$ cat config.mk
export PLATFORM = ihp-sg13g2
export DESIGN_NAME = mono_sample_to_packet_converter
export DESIGN_NICKNAME = d
export VERILOG_FILES = /design/src/rtl/audio_pkg.sv /design/src/rtl/sync_sample_fifo.sv /design/src/rtl/mono_sample_to_packet_converter.sv
export SDC_FILE = /design/constraint.sdc
export NUM_CORES = 1
export LEC_CHECK = 0
export BUFFER_PORTS_ARGS = -buffer_cell sg13g2_buf_4
export CELL_PAD_IN_SITES_DETAIL_PLACEMENT = 1
export CELL_PAD_IN_SITES_GLOBAL_PLACEMENT = 1
export CORE_UTILIZATION = 40
export DETAILED_ROUTE_END_ITERATION = 7
export MAX_ROUTING_LAYER = Metal4
export PLACE_DENSITY_LB_ADDON = 0.1
export SETUP_SLACK_MARGIN = 0.05
export SYNTH_ARGS = -nofsm -noshare
export SYNTH_HDL_FRONTEND = slang
export SYNTH_SLANG_ARGS = --single-unit
$ cat constraint.sdc
create_clock -name M_AXIS_ACLK -period 1.7 [get_ports M_AXIS_ACLK]
set_clock_uncertainty 0.15 [all_clocks]
set_input_delay 0.085 -clock M_AXIS_ACLK [delete_from_list [all_inputs] [get_ports M_AXIS_ACLK]]
set_output_delay 0.085 -clock M_AXIS_ACLK [all_outputs]
set_load 0.01 [all_outputs]
$ cat src/rtl/audio_pkg.sv
// Shared audio definitions: sample width and the
// stereo packetizer state encoding.
package audio_pkg;

  localparam int DATA_WIDTH = 32;

  typedef enum logic [1:0] {
    IDLE,
    SEND_L,
    SEND_R
  } tx_state_e;

  // Width of an occupancy counter that must hold 0..depth.
  function automatic int level_width(input int depth);
    return $clog2(depth + 1);
  endfunction

endpackage

$ cat src/rtl/sync_sample_fifo.sv
// Single-clock first-word-fall-through sample FIFO.
// Ports: clk, rst (async, active-high), push, pop,
// din, dout (current head), level, full, empty.
module sync_sample_fifo
  import audio_pkg::*;
#(
  parameter int WIDTH = DATA_WIDTH,
  parameter int DEPTH = 4,
  localparam int AW = $clog2(DEPTH),
  localparam int LW = $clog2(DEPTH + 1)
) (
  input  logic             clk,
  input  logic             rst,
  input  logic             push,
  input  logic             pop,
  input  logic [WIDTH-1:0] din,
  output logic [WIDTH-1:0] dout,
  output logic [LW-1:0]    level,
  output logic             full,
  output logic             empty
);

  logic [WIDTH-1:0] mem [DEPTH];
  logic [AW-1:0]    wr_ptr;
  logic [AW-1:0]    rd_ptr;
  logic             do_push;
  logic             do_pop;

  assign full    = (level == LW'(DEPTH));
  assign empty   = (level == '0);
  assign do_push = push && !full;
  assign do_pop  = pop && !empty;
  assign dout    = mem[rd_ptr];

  // Storage carries no reset; only the
  // pointers and level define validity.
  always_ff @(posedge clk) begin
    if (do_push) begin
      mem[wr_ptr] <= din;
    end
  end

  // Depth is a power of two, so pointers
  // wrap by natural overflow.
  always_ff @(posedge clk or posedge rst) begin
    if (rst) begin
      wr_ptr <= '0;
      rd_ptr <= '0;
      level  <= '0;
    end else begin
      if (do_push) begin
        wr_ptr <= wr_ptr + 1'b1;
      end
      if (do_pop) begin
        rd_ptr <= rd_ptr + 1'b1;
      end
      unique case ({do_push, do_pop})
        2'b10:   level <= level + 1'b1;
        2'b01:   level <= level - 1'b1;
        default: level <= level;
      endcase
    end
  end

endmodule

$ cat src/rtl/mono_sample_to_packet_converter.sv
// Mono strobe -> 2-beat stereo AXI4-Stream packets.
// Ports: M_AXIS_* master stream, mono_sample(_valid),
// fifo_level, sticky overflow, saturating drop_count.
module mono_sample_to_packet_converter
  import audio_pkg::*;
#(
  parameter int DATA_WIDTH       = audio_pkg::DATA_WIDTH,
  parameter int FIFO_DEPTH       = 4,
  parameter int DROP_COUNT_WIDTH = 16,
  localparam int LW = $clog2(FIFO_DEPTH + 1)
) (
  input  logic                        M_AXIS_ACLK,
  input  logic                        M_AXIS_ARESET,
  input  logic                        mono_sample_valid,
  input  logic [DATA_WIDTH-1:0]       mono_sample,
  output logic [DATA_WIDTH-1:0]       M_AXIS_TDATA,
  output logic                        M_AXIS_TVALID,
  output logic                        M_AXIS_TLAST,
  input  logic                        M_AXIS_TREADY,
  output logic [LW-1:0]               fifo_level,
  output logic                        overflow,
  output logic [DROP_COUNT_WIDTH-1:0] drop_count
);

  logic                  clk;
  logic                  rst;
  tx_state_e             state;
  logic                  fifo_push;
  logic                  fifo_pop;
  logic                  fifo_full;
  logic                  fifo_empty;
  logic [DATA_WIDTH-1:0] fifo_dout;
  logic                  drop;

  assign clk = M_AXIS_ACLK;
  assign rst = M_AXIS_ARESET;

  // Full check uses the registered level:
  // a same-cycle pop does not save a write.
  assign fifo_push = mono_sample_valid && !fifo_full;
  assign drop      = mono_sample_valid && fifo_full;

  // Pop whenever the bus register is about to
  // take a new left beat.
  always_comb begin
    fifo_pop = 1'b0;
    unique case (1'b1)
      (state == IDLE):
        fifo_pop = !fifo_empty;
      (state == SEND_R):
        fifo_pop = !fifo_empty && M_AXIS_TREADY;
      default:
        fifo_pop = 1'b0;
    endcase
  end

  sync_sample_fifo #(
    .WIDTH (DATA_WIDTH),
    .DEPTH (FIFO_DEPTH)
  ) u_fifo (
    .clk   (clk),
    .rst   (rst),
    .push  (fifo_push),
    .pop   (fifo_pop),
    .din   (mono_sample),
    .dout  (fifo_dout),
    .level (fifo_level),
    .full  (fifo_full),
    .empty (fifo_empty)
  );

  always_ff @(posedge clk or posedge rst) begin
    if (rst) begin
      state         <= IDLE;
      M_AXIS_TDATA  <= '0;
      M_AXIS_TVALID <= 1'b0;
      M_AXIS_TLAST  <= 1'b0;
    end else begin
      unique case (state)
        IDLE: begin
          if (!fifo_empty) begin
            M_AXIS_TDATA  <= fifo_dout;
            M_AXIS_TVALID <= 1'b1;
            M_AXIS_TLAST  <= 1'b0;
            state         <= SEND_L;
          end
        end
        SEND_L: begin
          // Same sample is replayed as the right beat.
          if (M_AXIS_TREADY) begin
            M_AXIS_TLAST <= 1'b1;
            state        <= SEND_R;
          end
        end
        SEND_R: begin
          if (M_AXIS_TREADY) begin
            if (!fifo_empty) begin
              M_AXIS_TDATA <= fifo_dout;
              M_AXIS_TLAST <= 1'b0;
              state        <= SEND_L;
            end else begin
              M_AXIS_TVALID <= 1'b0;
              M_AXIS_TLAST  <= 1'b0;
              state         <= IDLE;
            end
          end
        end
        default: begin
          M_AXIS_TVALID <= 1'b0;
          M_AXIS_TLAST  <= 1'b0;
          state         <= IDLE;
        end
      endcase
    end
  end

  always_ff @(posedge clk or posedge rst) begin
    if (rst) begin
      overflow   <= 1'b0;
      drop_count <= '0;
    end else if (drop) begin
      overflow <= 1'b1;
      if (drop_count != '1) begin
        drop_count <= drop_count + 1'b1;
      end
    end
  end

endmodule

$ cat ihp-sg13g2_excerpts/config.mk
# Some lines of ihp-sg13g2/config.mk
# The design's config.mk overrides what is set with ?=.
export DONT_USE_CELLS += \
sg13g2_lgcp_1 \
sg13g2_sighold \
sg13g2_slgcp_1 \
sg13g2_dfrbp_2
export IO_PLACER_V ?= Metal2
export IO_PLACER_H ?= Metal3
export CORE_MARGIN ?= 17.5
export PLACE_DENSITY ?= 0.65
export MIN_ROUTING_LAYER    ?= Metal2
export MAX_ROUTING_LAYER    ?= Metal5
$ cat ihp-sg13g2_excerpts/tech.lef
# Some lines of ihp-sg13g2/lef/sg13g2_tech.lef
LAYER Metal1
  TYPE ROUTING ;
  DIRECTION HORIZONTAL ;
  PITCH 0.42 ;
  WIDTH 0.16 ;
END Metal1
LAYER Metal2
  TYPE ROUTING ;
  DIRECTION VERTICAL ;
  PITCH 0.48 ;
  WIDTH 0.20 ;
END Metal2
LAYER Metal3
  TYPE ROUTING ;
  DIRECTION HORIZONTAL ;
  PITCH 0.42 ;
  WIDTH 0.20 ;
END Metal3
LAYER Metal4
  TYPE ROUTING ;
  DIRECTION VERTICAL ;
  PITCH 0.48 ;
  WIDTH 0.20 ;
END Metal4
LAYER Metal5
  TYPE ROUTING ;
  DIRECTION HORIZONTAL ;
  PITCH 0.42 ;
  WIDTH 0.20 ;
END Metal5
# Some lines of ihp-sg13g2/lef/sg13g2_stdcell.lef
SITE CoreSite
  CLASS CORE ;
  SIZE 0.48 BY 3.78 ;
END CoreSite
$ cat ihp-sg13g2_excerpts/setRC.tcl
# Some lines of ihp-sg13g2/setRC.tcl
# kohm/um and pF/um, for estimates until the routed wires are extracted.
set_layer_rc -layer Metal2 -resistance 2.53519E-03 -capacitance 1.69121E-04
set_layer_rc -layer Metal3 -resistance 1.54329E-03 -capacitance 1.82832E-04
set_layer_rc -layer Metal4 -resistance 6.31424E-04 -capacitance 1.66454E-04
set_layer_rc -layer Metal5 -resistance 6.84051E-04 -capacitance 8.57431E-05
set_wire_rc -signal -resistance 2.07259E-03 -capacitance 1.73072E-04
set_wire_rc -clock -resistance 2.48603E-03 -capacitance 1.44812E-04
$ cat ihp-sg13g2_excerpts/cells.lib
/* Parts of the Liberty data used for synthesis and timing (excerpt, values as in the source). It
   holds, for a selection of cell families, the type with the most instances after synthesis of the
   first run. It also covers part of the worst setup path after synthesis of the first run. Delay
   tables are given for some arcs of that path. The other tables are samples, cut to their first
   index points. Everything else is left out. */
/* ihp-sg13g2/lib/sg13g2_stdcell_typ_1p20V_25C.lib */
library (sg13g2_stdcell_typ_1p20V_25C) {
  delay_model : table_lookup;
  capacitive_load_unit (1,pf);
  leakage_power_unit : "1pW";
  time_unit : "1ns";
  voltage_unit : "1V";
  input_threshold_pct_fall : 50;
  input_threshold_pct_rise : 50;
  nom_temperature : 25;
  nom_voltage : 1.2;
  output_threshold_pct_fall : 50;
  output_threshold_pct_rise : 50;
  slew_lower_threshold_pct_fall : 20;
  slew_lower_threshold_pct_rise : 20;
  slew_upper_threshold_pct_fall : 80;
  slew_upper_threshold_pct_rise : 80;
  operating_conditions (sg13g2_stdcell_typ_1p20V_25C) {
    process : 1;
    temperature : 25;
    voltage : 1.2;
  }
  power_lut_template (POWER_7x7ds1) {
    variable_1 : input_transition_time;
    variable_2 : total_output_net_capacitance;
  }
  lu_table_template (TIMING_DELAY_7x7ds1) {
    variable_1 : input_net_transition;
    variable_2 : total_output_net_capacitance;
  }
  power_lut_template (passive_POWER_7x1ds1) {
    variable_1 : input_transition_time;
  }
  cell (sg13g2_and3_1) {
    area : 12.7008;
    pin (X) {
      direction : "output";
      function : "(A*B*C)";
      timing () {
        related_pin : "C";
        timing_sense : positive_unate;
        timing_type : combinational;
        cell_rise (TIMING_DELAY_7x7ds1) {
          index_1 ("0.0186, 0.0966, 0.174, 0.3294, 0.6408, 1.263, 2.5074");
          index_2 ("0.001, 0.0234, 0.039, 0.0648, 0.108, 0.18, 0.3");
          values ( \
            "0.102966, 0.178324, 0.22243, 0.294124, 0.413739, 0.612853, 0.944214", \
            "0.132, 0.208011, 0.252019, 0.323793, 0.443281, 0.642261, 0.973695", \
            "0.152779, 0.230248, 0.274508, 0.346346, 0.466001, 0.665074, 0.997022", \
            "0.18448, 0.264937, 0.309197, 0.381143, 0.500783, 0.699853, 1.03113", \
            "0.230182, 0.31692, 0.361601, 0.433694, 0.553215, 0.752401, 1.08406", \
            "0.288852, 0.39, 0.4359, 0.508476, 0.62829, 0.827051, 1.15799", \
            "0.366046, 0.489932, 0.541633, 0.617824, 0.73948, 0.938305, 1.27002" \
          );
        }
      }
    }
    pin (A) {
      direction : "input";
      capacitance : 0.00253572;
    }
    pin (B) {
      direction : "input";
      capacitance : 0.00251441;
    }
    pin (C) {
      direction : "input";
      capacitance : 0.00252248;
    }
  }
  cell (sg13g2_buf_4) {
    area : 14.5152;
    pin (X) {
      direction : "output";
      function : "A";
      timing () {
        related_pin : "A";
        timing_sense : positive_unate;
        timing_type : combinational;
        cell_fall (TIMING_DELAY_7x7ds1) {
          index_1 ("0.0186, 0.0966, 0.174, 0.3294, 0.6408, 1.263, 2.5074");
          index_2 ("0.001, 0.0936, 0.156, 0.2592, 0.432, 0.72, 1.2");
          values ( \
            "0.0624446, 0.126646, 0.162059, 0.219971, 0.3164, 0.47678, 0.744084", \
            "0.0998451, 0.165055, 0.200625, 0.258456, 0.354944, 0.515315, 0.782426", \
            "0.124525, 0.191821, 0.227359, 0.285247, 0.381483, 0.541902, 0.809068", \
            "0.159644, 0.231784, 0.267445, 0.325087, 0.421314, 0.581694, 0.848629", \
            "0.206049, 0.287523, 0.324136, 0.381138, 0.476863, 0.636349, 0.903047", \
            "0.260422, 0.356317, 0.393672, 0.451581, 0.546171, 0.704788, 0.970741", \
            "0.316414, 0.433542, 0.476436, 0.536923, 0.632485, 0.792146, 1.05667" \
          );
        }
      }
    }
    pin (A) {
      direction : "input";
      capacitance : 0.00370215;
    }
  }
  cell (sg13g2_dfrbpq_1) {
    area : 48.9888;
    cell_leakage_power : 510.516;
    pin (Q) {
      direction : "output";
      function : "IQ";
    }
    pin (CLK) {
      direction : "input";
      capacitance : 0.00276968;
      internal_power () {
        rise_power (passive_POWER_7x1ds1) {
          index_1 ("0.0186, 0.0966");
          values ( \
            "0.0110468, 0.0106605" \
          );
        }
      }
    }
    pin (D) {
      direction : "input";
      capacitance : 0.00141962;
    }
    pin (RESET_B) {
      direction : "input";
      capacitance : 0.00508666;
    }
    ff (IQ,IQN) {
      clear : "RESET_B'";
      clocked_on : "CLK";
      next_state : "D";
    }
  }
  cell (sg13g2_mux2_1) {
    area : 18.144;
    cell_leakage_power : 246.339;
    pin (X) {
      direction : "output";
      function : "(!S*A0)+(S*A1)";
      internal_power () {
        related_pin : "S";
        rise_power (POWER_7x7ds1) {
          index_1 ("0.0186, 0.0966");
          index_2 ("0.001, 0.0234, 0.039");
          values ( \
            "0.00907677, 0.00945737, 0.00948487", \
            "0.00898543, 0.00934673, 0.00940513" \
          );
        }
      }
    }
    pin (A0) {
      direction : "input";
      capacitance : 0.00278055;
    }
    pin (A1) {
      direction : "input";
      capacitance : 0.00288461;
    }
    pin (S) {
      direction : "input";
      capacitance : 0.00505031;
    }
  }
  cell (sg13g2_nand2_1) {
    area : 7.2576;
    cell_leakage_power : 81.2456;
    pin (Y) {
      direction : "output";
      function : "!(A*B)";
    }
    pin (A) {
      direction : "input";
      capacitance : 0.00288593;
    }
    pin (B) {
      direction : "input";
      capacitance : 0.00297812;
    }
  }
  cell (sg13g2_nor4_2) {
    area : 21.7728;
    pin (Y) {
      direction : "output";
      function : "!(A+B+C+D)";
      timing () {
        related_pin : "A";
        timing_sense : negative_unate;
        timing_type : combinational;
        cell_rise (TIMING_DELAY_7x7ds1) {
          index_1 ("0.0186, 0.0966, 0.174, 0.3294, 0.6408, 1.263, 2.5074");
          index_2 ("0.001, 0.0468, 0.078, 0.1296, 0.216, 0.36, 0.6");
          values ( \
            "0.111204, 0.386114, 0.570494, 0.875226, 1.38517, 2.23498, 3.65122", \
            "0.13666, 0.41212, 0.597162, 0.9026, 1.41326, 2.26325, 3.67965", \
            "0.153314, 0.431654, 0.616906, 0.92241, 1.43355, 2.28362, 3.69974", \
            "0.175937, 0.465974, 0.651832, 0.95763, 1.47227, 2.31937, 3.73643", \
            "0.202236, 0.523651, 0.715443, 1.02435, 1.53574, 2.3867, 3.80406", \
            "0.226634, 0.61119, 0.819002, 1.14323, 1.66535, 2.51877, 3.93516", \
            "0.251214, 0.738489, 0.981652, 1.3404, 1.89618, 2.77534, 4.20275" \
          );
        }
      }
    }
    pin (A) {
      direction : "input";
      capacitance : 0.00575888;
    }
    pin (B) {
      direction : "input";
      capacitance : 0.00571716;
    }
    pin (C) {
      direction : "input";
      capacitance : 0.00567206;
    }
    pin (D) {
      direction : "input";
      capacitance : 0.00553397;
    }
  }
}
## Word-level counts from Yosys, hierarchy flattened

Memory sizes are Yosys's and may differ from the RTL's.
Index checks and enable logic that the tools add are counted.
W data, S select, Z words.

- Equal/unequal tests: 10
- Multiplexer cells: 20
- Bitwise gates (word level): 1
- Add/sub/neg operators: 5
- Reduce and logical (&&, ||, !) cells: 15

Operator list:

| operator | number |
|---|---|
| $mux W32 | 2 |
| $pmux W32 S2 | 1 |
| $add A16 B1 Y16 const B | 1 |
| $ne A16 B16 Y1 const B | 1 |
| $mux W1 | 9 |
| $ne A2 B2 Y1 const B | 4 |
| $mux W2 | 3 |
| $pmux W1 S3 | 2 |
| $pmux W2 S3 | 1 |
| $pmux W3 S2 | 1 |
| $logic_and A1 B1 Y1 | 5 |
| $add A2 B1 Y2 const B | 2 |
| $eq A2 B1 Y1 const B | 2 |
| $eq A2 B2 Y1 const B | 2 |
| $reduce_and A2 Y1 | 2 |
| $reduce_and A4 Y1 | 1 |
| $reduce_bool A2 Y1 | 2 |
| $add A3 B1 Y3 const B | 1 |
| $eq A3 B3 Y1 const B | 1 |
| $logic_not A3 Y1 | 1 |
| $reduce_and A3 Y1 | 1 |
| $sub A3 B1 Y3 const B | 1 |
| $logic_not A1 Y1 | 2 |
| $logic_not A2 Y1 | 1 |
| 2 further kinds | 2 |

- Output and inout port bits: 54
- Bits of input ports: 36
- Memories kept: 1
- Bits in registers: 60
- Bits in writable memories: 128

Memories:

| name | depth | width | rd ports | clocked after memory_dff | write ports | RTL line | text |
|---|---|---|---|---|---|---|---|
| u_fifo.mem | 4 | 32 | 1 | 0 | 1 | sync_sample_fifo.sv:23 | `logic [WIDTH-1:0] mem [DEPTH];` |

## Longest topological paths before layout

Gate-level depths: netlist of the first run.

- Depth after elaboration: 7
- Mapped depth: 7

## Hierarchy

A second synthesis of the first run with hierarchy kept.

- Cell total of the unflattened synthesis: 530
- Area, all modules: 15037.7 sq um

Modules (own cells, without submodules):

| module | times used | area an instance (sq um) | cells an instance |
|---|---|---|---|
| sync_sample_fifo | 1 | 11093.2 | 360 |
| mono_sample_to_packet_converter | 1 | 3944.5 | 170 |

## Worst setup path after synthesis of the first run

No wires, ideal clock.

- Kind: register to register
- Start: register u_fifo.level[0]
- End: register drop_count[6]
- Library setup time: 0.122 ns
- Data arrival time: 1.040 ns
- Clock period less this slack: 1.312 ns
- Path buffers: 2
- Setup slack: 0.388 ns
- Cell stages (with the launch flop): 7
- Path through: dfrbpq_1 buf_16 or2_1 buf_4 nor4_2 and3_1 mux2_1

- Word-level cells in the longest chain between the ends: 3

RTL lines:

| element | RTL line | text |
|---|---|---|
| start: declaration | sync_sample_fifo.sv:18 | `output logic [LW-1:0] level,` |
| start signal: assignment | sync_sample_fifo.sv:58 | `2'b10: level <= level + 1'b1;` |
| start signal: assignment | sync_sample_fifo.sv:59 | `2'b01: level <= level - 1'b1;` |
| start signal: assignment | sync_sample_fifo.sv:60 | `default: level <= level;` |
| $eq A3 B3 Y1 | sync_sample_fifo.sv:29 | `assign full = (level == LW'(DEPTH));` |
| $logic_and A1 B1 Y1 | mono_sample_to_packet_converter.sv:41 | `assign drop = mono_sample_valid && fifo_full;` |
| $reduce_and A2 Y1 (no line) | - |  |
| end signal: assignment | mono_sample_to_packet_converter.sv:124 | `drop_count <= drop_count + 1'b1;` |
| end: declaration | mono_sample_to_packet_converter.sv:22 | `output logic [DROP_COUNT_WIDTH-1:0] drop_count` |

Every way passes these cells.
A chain may end at the register's enable or synchronous reset.

## Worst setup path after layout of the first run

- Start: register u_fifo.level[1]
- End: memory u_fifo.mem[1][1] in the netlist's numbering

- Word-level cells in the longest chain between the ends: 6

RTL lines:

| element | RTL line | text |
|---|---|---|
| $eq A3 B3 Y1 * | sync_sample_fifo.sv:29 |  |
| $logic_not A1 Y1 * | sync_sample_fifo.sv:31, mono_sample_to_packet_converter.sv:40 |  |
| $logic_and A1 B1 Y1 | mono_sample_to_packet_converter.sv:40 | `assign fifo_push = mono_sample_valid && !fifo_full;` |
| $logic_and A1 B1 Y1 * | sync_sample_fifo.sv:31 | `assign do_push = push && !full;` |
| $mux W1 * | sync_sample_fifo.sv:38 | `if (do_push) begin` |
| $mux W1 (not written as such) * | sync_sample_fifo.sv:39 | `mem[wr_ptr] <= din;` |
| end: declaration | sync_sample_fifo.sv:23 |  |

Every way passes the cells marked *; elsewhere a longest branch is shown, timed or not.

## Cells and area after synthesis of the first run, for the excerpt's cell types

Cells by type:

| library cell | number | total area (sq um) |
|---|---|---|
| dfrbpq_1 | 187 | 9160.9 |
| mux2_1 | 169 | 3066.3 |
| nand2_1 | 17 | 123.4 |
| buf_4 | 15 | 217.7 |
| and3_1 | 4 | 50.8 |
| nor4_2 | 2 | 43.5 |
| other types (28) | 132 | 2233.5 |
| total | 526 | 14896.2 |

## Slew, load and delay along the worst setup path after synthesis of the first run

No wires, ideal clock.

- Kind: register to register
- Launch clock arrival: 0.0000 ns

Arc by arc:

| library cell | pins | edge in and out | input slew (ns) | fanout | output load (pF) | cell delay (ns) |
|---|---|---|---|---|---|---|
| dfrbpq_1 | CLK to Q | rise to fall | 0.0000 | 2 | 0.0268 | 0.2076 |
| buf_16 | A to X | fall to fall | 0.0887 | 10 | 0.0308 | 0.1018 |
| or2_1 | B to X | fall to fall | 0.0241 | 1 | 0.0036 | 0.0956 |
| buf_4 | A to X | fall to fall | 0.0303 | 4 | 0.0173 | 0.0794 |
| nor4_2 | A to Y | fall to rise | 0.0286 | 6 | 0.0177 | 0.2147 |
| and3_1 | C to X | rise to rise | 0.2141 | 2 | 0.0082 | 0.1861 |
| mux2_1 | S to X | rise to fall | 0.0544 | 1 | 0.0014 | 0.1552 |

- Data arrival time: 1.0404 ns
- Required time: 1.4280 ns
- Setup slack: 0.3876 ns

==> impl_results.md, run 1 <==
* R2r startpoint: u_fifo.level[1]
* Clock root buffer: buf_8
* Final setup violation count at 0
* Area Growth Syn to Fin at 29.5%
* Initial antenna violation count at 0
* Slew headroom at about nine tenths
* WHS Path Cells at 3
* CP Data Arrival Time at 1.60 ns
* Max-fanout violation count at 1
* Synthesized area at between 10,000 and 15,000 um^2
* Register area at about 9200 um^2
* CP Max Fanout at 7
* Detailed Routing Iterations Pass 1 at 4
* Final #Nets at a little under 900
* Worst reg2reg endpoint: u_fifo.mem[1][1]
* Startpoint types: register
* Post-Syn Area per Cell at 28.3 um^2
* Die area at about 52,000 um^2
* DR vias at a little under 5,000
* Period minus WS final at approximately 1.5 ns
* Slew Limit Fails at 0
* Worst skew pair latency at 0.37 ns
* Ys Warns at 1
* Highest Clock Rate at 0.669 GHz
* Routed WL per cell at 30.8 um
* Kind of critical path: register to register
* CP Launch Point: u_fifo.level[1]
* Failing checks: fanout limit
* N_diodes at 0
* Tot Pwr at 18.7 mW
* Commonest non-fill, non-tap cell in the layout: dfrbpq_1
* Fill count at 2,093
* Multi-input logic area at 5250 um^2
* Port Buffers at 89
* Flop2flop setup slack at 0.21 ns
* Non-filler cells, final at 851
* Die Span Y at 228 um
* Hold Slack at 0.152 ns
* Total track usage at 9.58%
* Unrepaired setup endpoints after global routing: false
* Leak at 1160 nW
* Total of max-cap violations at 0
* Min-delay worst type: input port to register
* Outcome: complete, but fails checks
* Max Root-Sink Buffers at 3
* Crit path to: u_fifo.mem[1][1]
* Cells after DPL at 762
* Pwr dens at 967 nW/um^2
* CP Capture Type: register
* Reg2reg path depth at 5
* TAP cells at 0
* Grt ovf at 0
* Sequential area share after synthesis at 61.5%
* Worst IR drop on VDD at between 0.01 and 0.015 V
* Gpl congestion at around 0.6
* Setup_tns at 0 ns
* Post-Syn Instances at 526
* Slew @ Worst Pin at 0.275 ns
* Width of the die at 228 um
* Final period util at 87.9%
* Largest net degree at the start of global routing at 17
* CTS tree: built
* Estimated wirelength of the detail-placed design at 19,500 um
* Share of cells above drive strength 1 at 19.9%
* Post-CTS setup buffers at 0
* Hold Fails Final Rpt at 0
* Most frequent cells in the layout: dfrbpq_1, mux2_1, tiehi
* # H-tree levels at 5
* # rows at 50
* CTS Buf Count at 49
* Synth Register Bits at 187
* Core ar. at 36,400 um^2
* Critical Path RT at 1.80 ns
* Cell variety after synth at 34
* Post-DR vias/cell at 5.70
* Starting Density at 40.9%
* Clock sinks at between 150 and 200
* # IOs at 90
* Initial DRC count at 177
* Total wire length at 26,200 um
* Final ANT Viol Nets at 0
* Vias in the first global route at 5,735
* DRC at 0
* Clk slew on worst S/H paths at 0.03 ns
* First-pass GRT wire length at 41,500 um
[cell usage after synthesis (all sizes together)]
| master | n | area, um^2 |
|---|---|---|
| nor2 | 11 | 79.8 |
| o21ai | 4 | 36.3 |
| a21o | 2 | 25.4 |
| nor3 | 5 | 52.6 |
| mux4 | 32 | 1220 |
| and3 | 4 | 50.8 |
| or3 | 1 | 14.5 |
| inv | 8 | 43.5 |
| nand3b | 1 | 12.7 |
| a221oi | 1 | 14.5 |
| and4 | 3 | 45.4 |
| tiehi | 1 | 7.26 |
| nor2b | 2 | 18.1 |
| xor2 | 1 | 14.5 |
| nand3 | 9 | 81.6 |
| mux2 | 169 | 3070 |
| nor4 | 3 | 54.4 |
| a21oi | 17 | 160 |
| xnor2 | 4 | 58.1 |
| nand4 | 2 | 21.8 |
| nand2 | 17 | 123 |
| dfrbpq | 187 | 9160 |
| nand2b | 5 | 45.4 |
| buf | 31 | 435 |
| and2 | 2 | 18.1 |
| or2 | 4 | 36.3 |
[per-stage QoR]
step	setup WS [ns]	cell area (um^2)	util [%]
floorplan	0.222	15800	-
global placement	0.270	17200	47.3
detailed placement	0.215	17200	47.3
CTS	0.190	19300	53.0
global route	0.113	19300	53.0
finish	0.206	19300	53.0
[worst min-delay path by stage]
| stage | from | to |
|---|---|---|
| global placement | drop_count[1] | drop_count[1] |
| finish | mono_sample[3] | u_fifo.mem[2][3] |
| CTS | mono_sample[10] | u_fifo.mem[3][10] |
| floorplan | M_AXIS_TREADY | M_AXIS_TLAST |
| global route | mono_sample[6] | u_fifo.mem[0][6] |
| detailed placement | mono_sample[31] | u_fifo.mem[3][31] |
[power by group]
part           internal, mW  total, mW  switching, mW
logic                  3.18       4.86           1.68
registers              8.86       9.64          0.786
clock network          2.80       4.17           1.37
total                  14.8       18.7           3.83
[timing repair]
action,CTS,global route
hold buffers,35,0
endpoints found under the hold margin,147,0
resized for setup,0,0
[layout make-up]
| cell class | instances | share of cell area, % |
|---|---|---|
| clock inverters | 5 | 0.141 |
| flip-flops and latches | 187 | 47.5 |
| clock buffers | 49 | 7.80 |
| repair buffers | 175 | 12.3 |
| tie cells | 128 | 4.81 |
| multi-input cells | 299 | 27.2 |
| inverters | 8 | 0.226 |
[registers in the layout, indices dropped and copies added (netlist names)]
register / count
u_fifo.level: 3
u_fifo.wr_ptr: 2
M_AXIS_TLAST: 1
drop_count: 16
overflow: 1
M_AXIS_TVALID: 1
state: 1
u_fifo.mem: 128
u_fifo.rd_ptr: 2
M_AXIS_TDATA: 32
[cell families after synthesis]
family | Yosys count | synth area share [%]
AOI/OAI and AO/OA | 24 | 1.58
muxes | 201 | 28.8
other | 1 | 0.0487
and+or+nand+nor | 69 | 4.40
xor gates and xnor gates | 5 | 0.487
buffers and inverters | 39 | 3.22
DFF | 187 | 61.5
[layer usage]
metal / global-route usage, % / vias up / wire, um
Metal2: 16.7 / 2211 / 14300
Metal4: 0 / 0 / 61
Metal1: - / 2632 / -
Metal3: 11.5 / 10 / 11900
Metal5: - / - / 0
[worst max-delay path: stages (launching register included)]
cell and delay, ns:
dfrbpq_1 0.25, nor2_1 0.09, a21oi_2 0.17, and3_1 0.26, buf_1 0.24, mux2_1 0.21
No activity file was read; power rests on OpenSTA's default activity.
==> inputs of run 2 (changes only) <==
SYNTH_HIERARCHICAL = 1   (was unset)
==> run 2 against run 1 <==
Compared with the run above:
- the flow still finishes with violations (fanout limit)
- hold slack worse by 0.0058 ns
- critical path depth up 3
- die area up 0.80%
- cell count up 1.8%
- register-to-register slack worse by 0.04 ns
- area after synthesis up 0.95%
- non-clock buffer count up 9
- via count up 3.1%
- worst setup slack worse by 0.039 ns
- core utilization up 0.069 points
- first-iteration DRC count up 1.7%
- critical path type unchanged
==> impl_results.md, run 2 <==
* Outcome: complete, but fails checks (unchanged)
* Failing checks: fanout limit (unchanged)
* Main synth FF type: dfrbpq_1 (unchanged)
* CP Capture Type: register (unchanged)
* Final ANT Viol Nets at 0 (unchanged)
* Min-delay worst type: input port to register (unchanged)
* Post-Syn Instances at 530 (was 526)
* Synthesized area at 15,000 um^2 (was 14,900 um^2)
* Worst IR drop on VDD at 0.0188 V (was 0.0109 V)
* Metal2 wire length at 14,500 um (was 14,300 um)
* Starting Density at 41.1% (was 40.9%)
* Design Area, Final at 19,400 um^2 (was 19,300 um^2)
* Leak at 1170 nW (was 1160 nW)
* CP Max Fanout at 7 (unchanged)
* Multi-input logic area at 5290 um^2 (was 5250 um^2)
* Synth Register Bits at 187 (unchanged)
* Register area at 9160 um^2 (about the same)
* Area contributors post-synth: dfrbpq_1, mux2_1, mux4_1 (unchanged)
* Total track usage at 9.71% (was 9.58%)
* Initial antenna violation count at 0 (unchanged)
* Die area at 52,400 um^2 (was 52,000 um^2)
* Width of the die at 229 um (was 228 um)
* Port Buffers at 89 (unchanged)
* Grt ovf at 0 (unchanged)
* R2r startpoint: u_fifo/level[2] (was u_fifo.level[1])
* Worst reg2reg endpoint: u_fifo/mem[2][19] (was u_fifo.mem[1][1])
* Pwr dens at 967 nW/um^2 (about the same)
* Core ar. at 36,600 um^2 (was 36,400 um^2)
* Period minus WS final at 1.53 ns (was 1.49 ns)
* CTS Buf Count at 49 (unchanged)
* Number of flip-flops in the largest register at 128 (unchanged)
* DR vias at 5,003 (was 4,853)
* Largest reg by FF count: u_fifo/mem (was u_fifo.mem)
* Synth top area share at 60.9% (was 61.5%)
* Critical Path RT at 1.80 ns (about the same)
* DRC at 0 (unchanged)
* CP Data Arrival Time at 1.63 ns (was 1.60 ns)
* WHS Path Cells at 4 (was 3)
* Reg2reg path depth at 8 (was 5)
* Sequential area share after synthesis at 60.9% (was 61.5%)
* Metal3 Wirelength at 12,300 um (was 11,900 um)
* Estimated wirelength of the detail-placed design at 19,800 um (was 19,500 um)
* Total wire length at 26,900 um (was 26,200 um)
* Startpoint types: register (unchanged)
* Gpl congestion at 0.591 (about the same)
* Hold Path End: M_AXIS_TLAST (was u_fifo.mem[2][3])
* # rows at 50 (unchanged)
* Vias in the first global route at 5,848 (was 5,735)
* # IOs at 90 (unchanged)
* Commonest non-fill, non-tap cell in the layout: dfrbpq_1 (unchanged)
* CTS tree: built (unchanged)
* Largest regs: u_fifo/mem: 128 flops, M_AXIS_TDATA: 32 flops, drop_count: 16 flops (was u_fifo.mem: 128 flops, M_AXIS_TDATA: 32 flops, drop_count: 16 flops)
* Post-DR vias/cell at 5.78 (was 5.70)
* Post-Syn Area per Cell at 28.4 um^2 (was 28.3 um^2)
* Unrepaired setup endpoints after global routing: true (was false)
* # H-tree levels at 5 (unchanged)
* Highest Clock Rate at 0.652 GHz (was 0.669 GHz)
* Slew @ Worst Pin at 0.305 ns (was 0.275 ns)
* Worst skew pair latency at 0.37 ns (about the same)
* Die Span Y at 229 um (was 228 um)
* Initial DRC count at 180 (was 177)
* Placement Cell Area at 17,300 um^2 (was 17,200 um^2)
* TAP cells at 0 (unchanged)
* Total of max-cap violations at 0 (unchanged)
* Most numerous cell in the Yosys netlist: dfrbpq_1 (unchanged)
* Ys Warns at 4 (was 1)
* Detailed Routing Iterations Pass 1 at 3 (was 4)
* Clock root buffer: buf_8 (unchanged)
* Kind of critical path: register to register (unchanged)
* Max-fanout violation count at 1 (unchanged)
* Setup_tns at 0 ns (unchanged)
* Clk slew on worst S/H paths at 0.03 ns (about the same)
* Hold path startpoint: M_AXIS_TREADY (was mono_sample[3])
* Share of cells above drive strength 1 at 21.9% (was 19.9%)
* Most frequent cells in the layout: dfrbpq_1, mux2_1, tiehi (unchanged)
* Largest net degree at the start of global routing at 17 (unchanged)
* Final #Nets at 899 (was 884)
* First-pass GRT wire length at 42,300 um (was 41,500 um)
* Clock sinks at 187 (unchanged)
* Most instantiated cells after synthesis: dfrbpq_1, mux2_1, mux4_1 (unchanged)
* Slew headroom at 87.8% (was 89.0%)
* Area Growth Syn to Fin at 29.1% (was 29.5%)
* Final setup violation count at 0 (unchanged)
* Flop2flop setup slack at 0.17 ns (was 0.21 ns)
* Slew Limit Fails at 0 (unchanged)
* Routed WL per cell at 31.1 um (was 30.8 um)
* Fill count at 2,108 (was 2,093)
* Final period util at 90.2% (was 87.9%)
* Yosys top cell by area: dfrbpq_1 (unchanged)
* Cell variety after synth at 30 (was 34)
* Max Root-Sink Buffers at 3 (unchanged)
* Hold Fails Final Rpt at 0 (unchanged)
* Metal4 Wirelength at 67 um (was 61 um)
* N_diodes at 0 (unchanged)
[run 2: final cells by class]
cell class                      instances  area share [%]
Multi-Input combinational cell        303            27.2
Timing Repair Buffer                  184            12.5
Inverter                               10           0.355
Clock inverter                          5           0.140
Sequential cell                       187            47.2
Clock buffer                           49            7.75
Tie cell                              128            4.78
[run 2: how the worst max path moves through the flow]
stage                    start                 to  slack (ns)  cells past startpoint
2_1_floorplan  u_fifo/level[2]     drop_count[13]        0.05                      7
3_3_place_gp   u_fifo/level[1]    M_AXIS_TDATA[5]        0.15                      7
3_5_place_dp   u_fifo/level[1]    u_fifo/level[0]        0.04                     10
4_1_cts        u_fifo/level[1]    u_fifo/level[0]        0.08                     10
5_1_grt        u_fifo/level[0]    u_fifo/level[0]        0.03                     10
6_report       u_fifo/level[2]  u_fifo/mem[2][19]        0.17                      8
[run 2: through the flow]
| step | hold slack, ns | instances | power (mW) | utilization (%) | setup slack, ns |
|---|---|---|---|---|---|
| after floorplan | 0.0381 | 657 | 13.2 | - | 0.0484 |
| after global placement | 0.118 | 775 | 14.5 | 47.3 | 0.148 |
| after detailed placement | 0.134 | 775 | 14.7 | 47.3 | 0.0396 |
| after CTS | 0.123 | 864 | 19.0 | 53.0 | 0.0766 |
| after global routing | 0.116 | 866 | 19.6 | 53.1 | 0.0288 |
| final | 0.146 | 866 | 18.8 | 53.1 | 0.166 |
[run 2: per-layer routing]
metal   track usage, %  part of all wire (%)  vias up
Metal5               -                     0        -
Metal3            11.8                    46        9
Metal4               0                  0.25        0
Metal2            16.8                    54     2328
Metal1               -                     -     2666
[run 2: cell families (layout without fill, tap and decap cells)]
family          Yosys count  count (layout)  share of synthesized area, %
compound gates           29              29                          1.80
xor+xnor                  5               5                         0.483
buf+inv                  39             248                          3.91
flops                   187             187                          60.9
mux                     197             197                          28.1
other cells               1             128                        0.0483
simple gates             72              72                          4.75
[run 2: where the power goes]
| part | switching [mW] | total, mW | internal (mW) |
|---|---|---|---|
| combinational | 1.73 | 4.97 | 3.24 |
| clock | 1.35 | 4.15 | 2.80 |
| sequential | 0.780 | 9.65 | 8.87 |
| total | 3.86 | 18.8 | 14.9 |
[run 2: critical path: stages, from the launching register on]
cell and delay, ns:
dfrbpq_2 0.24, inv_8 0.04, nor3_2 0.04, nor2b_1 0.13, inv_1 0.13, nor4_2 0.17, buf_2 0.18, buf_4 0.17
mux2_1 0.18
[run 2: timing repair]
item / 4_1_cts / 5_1_grt
pin swaps: 0 / 1
hold buffers: 35 / 0
gates resized for setup: 1 / 3
endpoints found under the setup margin: 1 / 33
gates cloned: 0 / 0
hold endpoints to repair: 153 / 0
setup buffers: 0 / 2
==> inputs of run 3 (changes only) <==
CORE_ASPECT_RATIO = 1.2   (was unset)
SETUP_SLACK_MARGIN = 0.4   (was 0.05)
==> run 3 against run 2 <==
Compared with the run above:
- the run still ends with fanout limit unresolved
- global-route usage grew 0.33 points
- worst setup slack gained 0.083 ns
- core utilization is 3.1 points higher
- via count grew 3.6%
- total power rose by 4.6%
- routed wire length up 5.4%
- critical path depth grew 1
- hold slack got worse by 0.0096 ns
- die area increased by 0.11%
==> impl_results.md, run 3 (synthesis results as in run 2) <==
* Largest reg by FF count: u_fifo/mem (unchanged)
* Commonest non-fill, non-tap cell in the layout: dfrbpq_1 (unchanged)
* Final #Nets at 950 (was 899)
* Worst skew pair latency at 0.37 ns (about the same)
* DR vias at 5,182 (was 5,003)
* Outcome: complete, but fails checks (unchanged)
* First-pass GRT wire length at 43,800 um (was 42,300 um)
* N_diodes at 0 (unchanged)
* Finished Core Util at 56.2% (was 53.1%)
* Pwr dens at 952 nW/um^2 (was 967 nW/um^2)
* Vias in the first global route at 5,985 (was 5,848)
* Detailed Routing Iterations Pass 1 at 4 (was 3)
* Clock sinks at 187 (unchanged)
* Critical Path RT at 1.80 ns (about the same)
* Total wire length at 28,400 um (was 26,900 um)
* Die area at 52,400 um^2 (about the same)
* Unrepaired setup endpoints after global routing: true (unchanged)
* Startpoint types: register (unchanged)
* Max-fanout violation count at 1 (unchanged)
* Number of flip-flops in the largest register at 128 (unchanged)
* TAP cells at 0 (unchanged)
* # rows at 55 (was 50)
* Worst IR drop on VDD at 0.0151 V (was 0.0188 V)
* Core ar. at 36,700 um^2 (was 36,600 um^2)
* DRC at 0 (unchanged)
* Share of cells above drive strength 1 at 26.3% (was 21.9%)
* Initial antenna violation count at 0 (unchanged)
* Clk slew on worst S/H paths at 0.03 ns (about the same)
* Placement Cell Area at 17,300 um^2 (about the same)
* Estimated wirelength of the detail-placed design at 20,100 um (was 19,800 um)
* CP Capture Type: register (unchanged)
* Final ANT Viol Nets at 0 (unchanged)
* Final period util at 85.3% (was 90.2%)
* Slew @ Worst Pin at 0.317 ns (was 0.305 ns)
* Initial DRC count at 220 (was 180)
* Tot Pwr at 19.6 mW (was 18.8 mW)
* Port Buffers at 89 (unchanged)
* CP Data Arrival Time at 1.55 ns (was 1.63 ns)
* Grt ovf at 0 (unchanged)
* Routed WL per cell at 30.9 um (was 31.1 um)
* Slew Limit Fails at 0 (unchanged)
* Largest regs: u_fifo/mem: 128 flops, M_AXIS_TDATA: 32 flops, drop_count: 16 flops (unchanged)
* CTS tree: built (unchanged)
* Total of max-cap violations at 0 (unchanged)
* Total track usage at 10.0% (was 9.71%)
* CTS Buf Count at 49 (unchanged)
* Setup_tns at 0 ns (unchanged)
* Largest net degree at the start of global routing at 17 (unchanged)
* Clock root buffer: buf_8 (unchanged)
* Highest Clock Rate at 0.689 GHz (was 0.652 GHz)
* Post-DR vias/cell at 5.65 (was 5.78)
* # IOs at 90 (unchanged)
* # H-tree levels at 5 (unchanged)
* Leak at 1120 nW (was 1170 nW)
* Min-delay worst type: input port to register (unchanged)
* Width of the die at 212 um (was 229 um)
* Area Growth Syn to Fin at 37.2% (was 29.1%)
* Slew headroom at 87.3% (was 87.8%)
* CP Max Fanout at 6 (was 7)
* Hold Fails Final Rpt at 0 (unchanged)
* Design Area, Final at 20,600 um^2 (was 19,400 um^2)
* Starting Density at 40.9% (was 41.1%)
* Final setup violation count at 0 (unchanged)
* Gpl congestion at 0.597 (was 0.591)
* Max Root-Sink Buffers at 3 (unchanged)
* Kind of critical path: register to register (unchanged)
* Failing checks: fanout limit (unchanged)
* Period minus WS final at 1.45 ns (was 1.53 ns)
* Die Span Y at 247 um (was 229 um)
* Most frequent cells in the layout: dfrbpq_1, mux2_1, tiehi (unchanged)
-- run 3: power by group --
part           switching, mW  internal (mW)
clock network           1.36           2.80
logic                   1.91           3.89
registers              0.814           8.87
total                   4.08           15.6
-- run 3: layout make-up --
type / count / area, um^2
fill: 2088 / 16100
inverter: 10 / 87.1
timing repair buffer: 235 / 3530
multi-input combinational: 303 / 5380
sequential: 187 / 9170
clock buffer: 49 / 1500
clock inverter: 5 / 27.2
tie: 128 / 929
-- run 3: metrics by stage --
stage	worst slack [ns]	hold slack, ns	instances
5_1_grt	0.159	0.110	917
3_5_place_dp	0.0170	0.128	779
4_1_cts	0.293	0.110	901
6_report	0.250	0.136	917
2_1_floorplan	0.0510	0.0381	657
3_3_place_gp	0.103	0.112	779
-- run 3: worst max-delay path, cell delays in order, from the launching register on --
cell and delay, ns:
dfrbpq_2 0.22, inv_8 0.03, nor3_2 0.04, buf_2 0.12, buf_4 0.11, nor4_2 0.18, buf_4 0.18, buf_8 0.08
buf_16 0.07, mux2_1 0.15
-- run 3: what timing repair did --
item | CTS | global route
gates resized for setup | 71 | 35
pin swaps | 10 | 14
hold endpoints to repair | 152 | 0
setup buffers | 32 | 16
endpoints found under the setup margin | 175 | 174
hold buffers | 36 | 0
-- run 3: per-layer routing --
metal	GRT usage (%)	routed length, um	share of wire [%]	up-vias
Metal5	-	0	0	-
Metal4	0	211	0.74	0
Metal3	11.5	12400	44	29
Metal2	18.3	15700	55	2375
Metal1	-	-	-	2778
-- run 3: path summary, 6_finish.rpt --
check                                  start                end  slack (ns)  cells past startpoint
max                          u_fifo/level[2]  u_fifo/mem[2][27]        0.25                      9
min                        mono_sample_valid           overflow        0.14                      3
max reg2reg                  u_fifo/level[2]  u_fifo/mem[2][27]        0.25                      9
min reg2reg                 u_fifo/mem[0][7]   u_fifo/mem[0][7]        0.17                      1
max in group asynchronous      M_AXIS_ARESET    M_AXIS_TDATA[2]        0.74                      5
min in group asynchronous      M_AXIS_ARESET    u_fifo/level[2]        0.31                      3
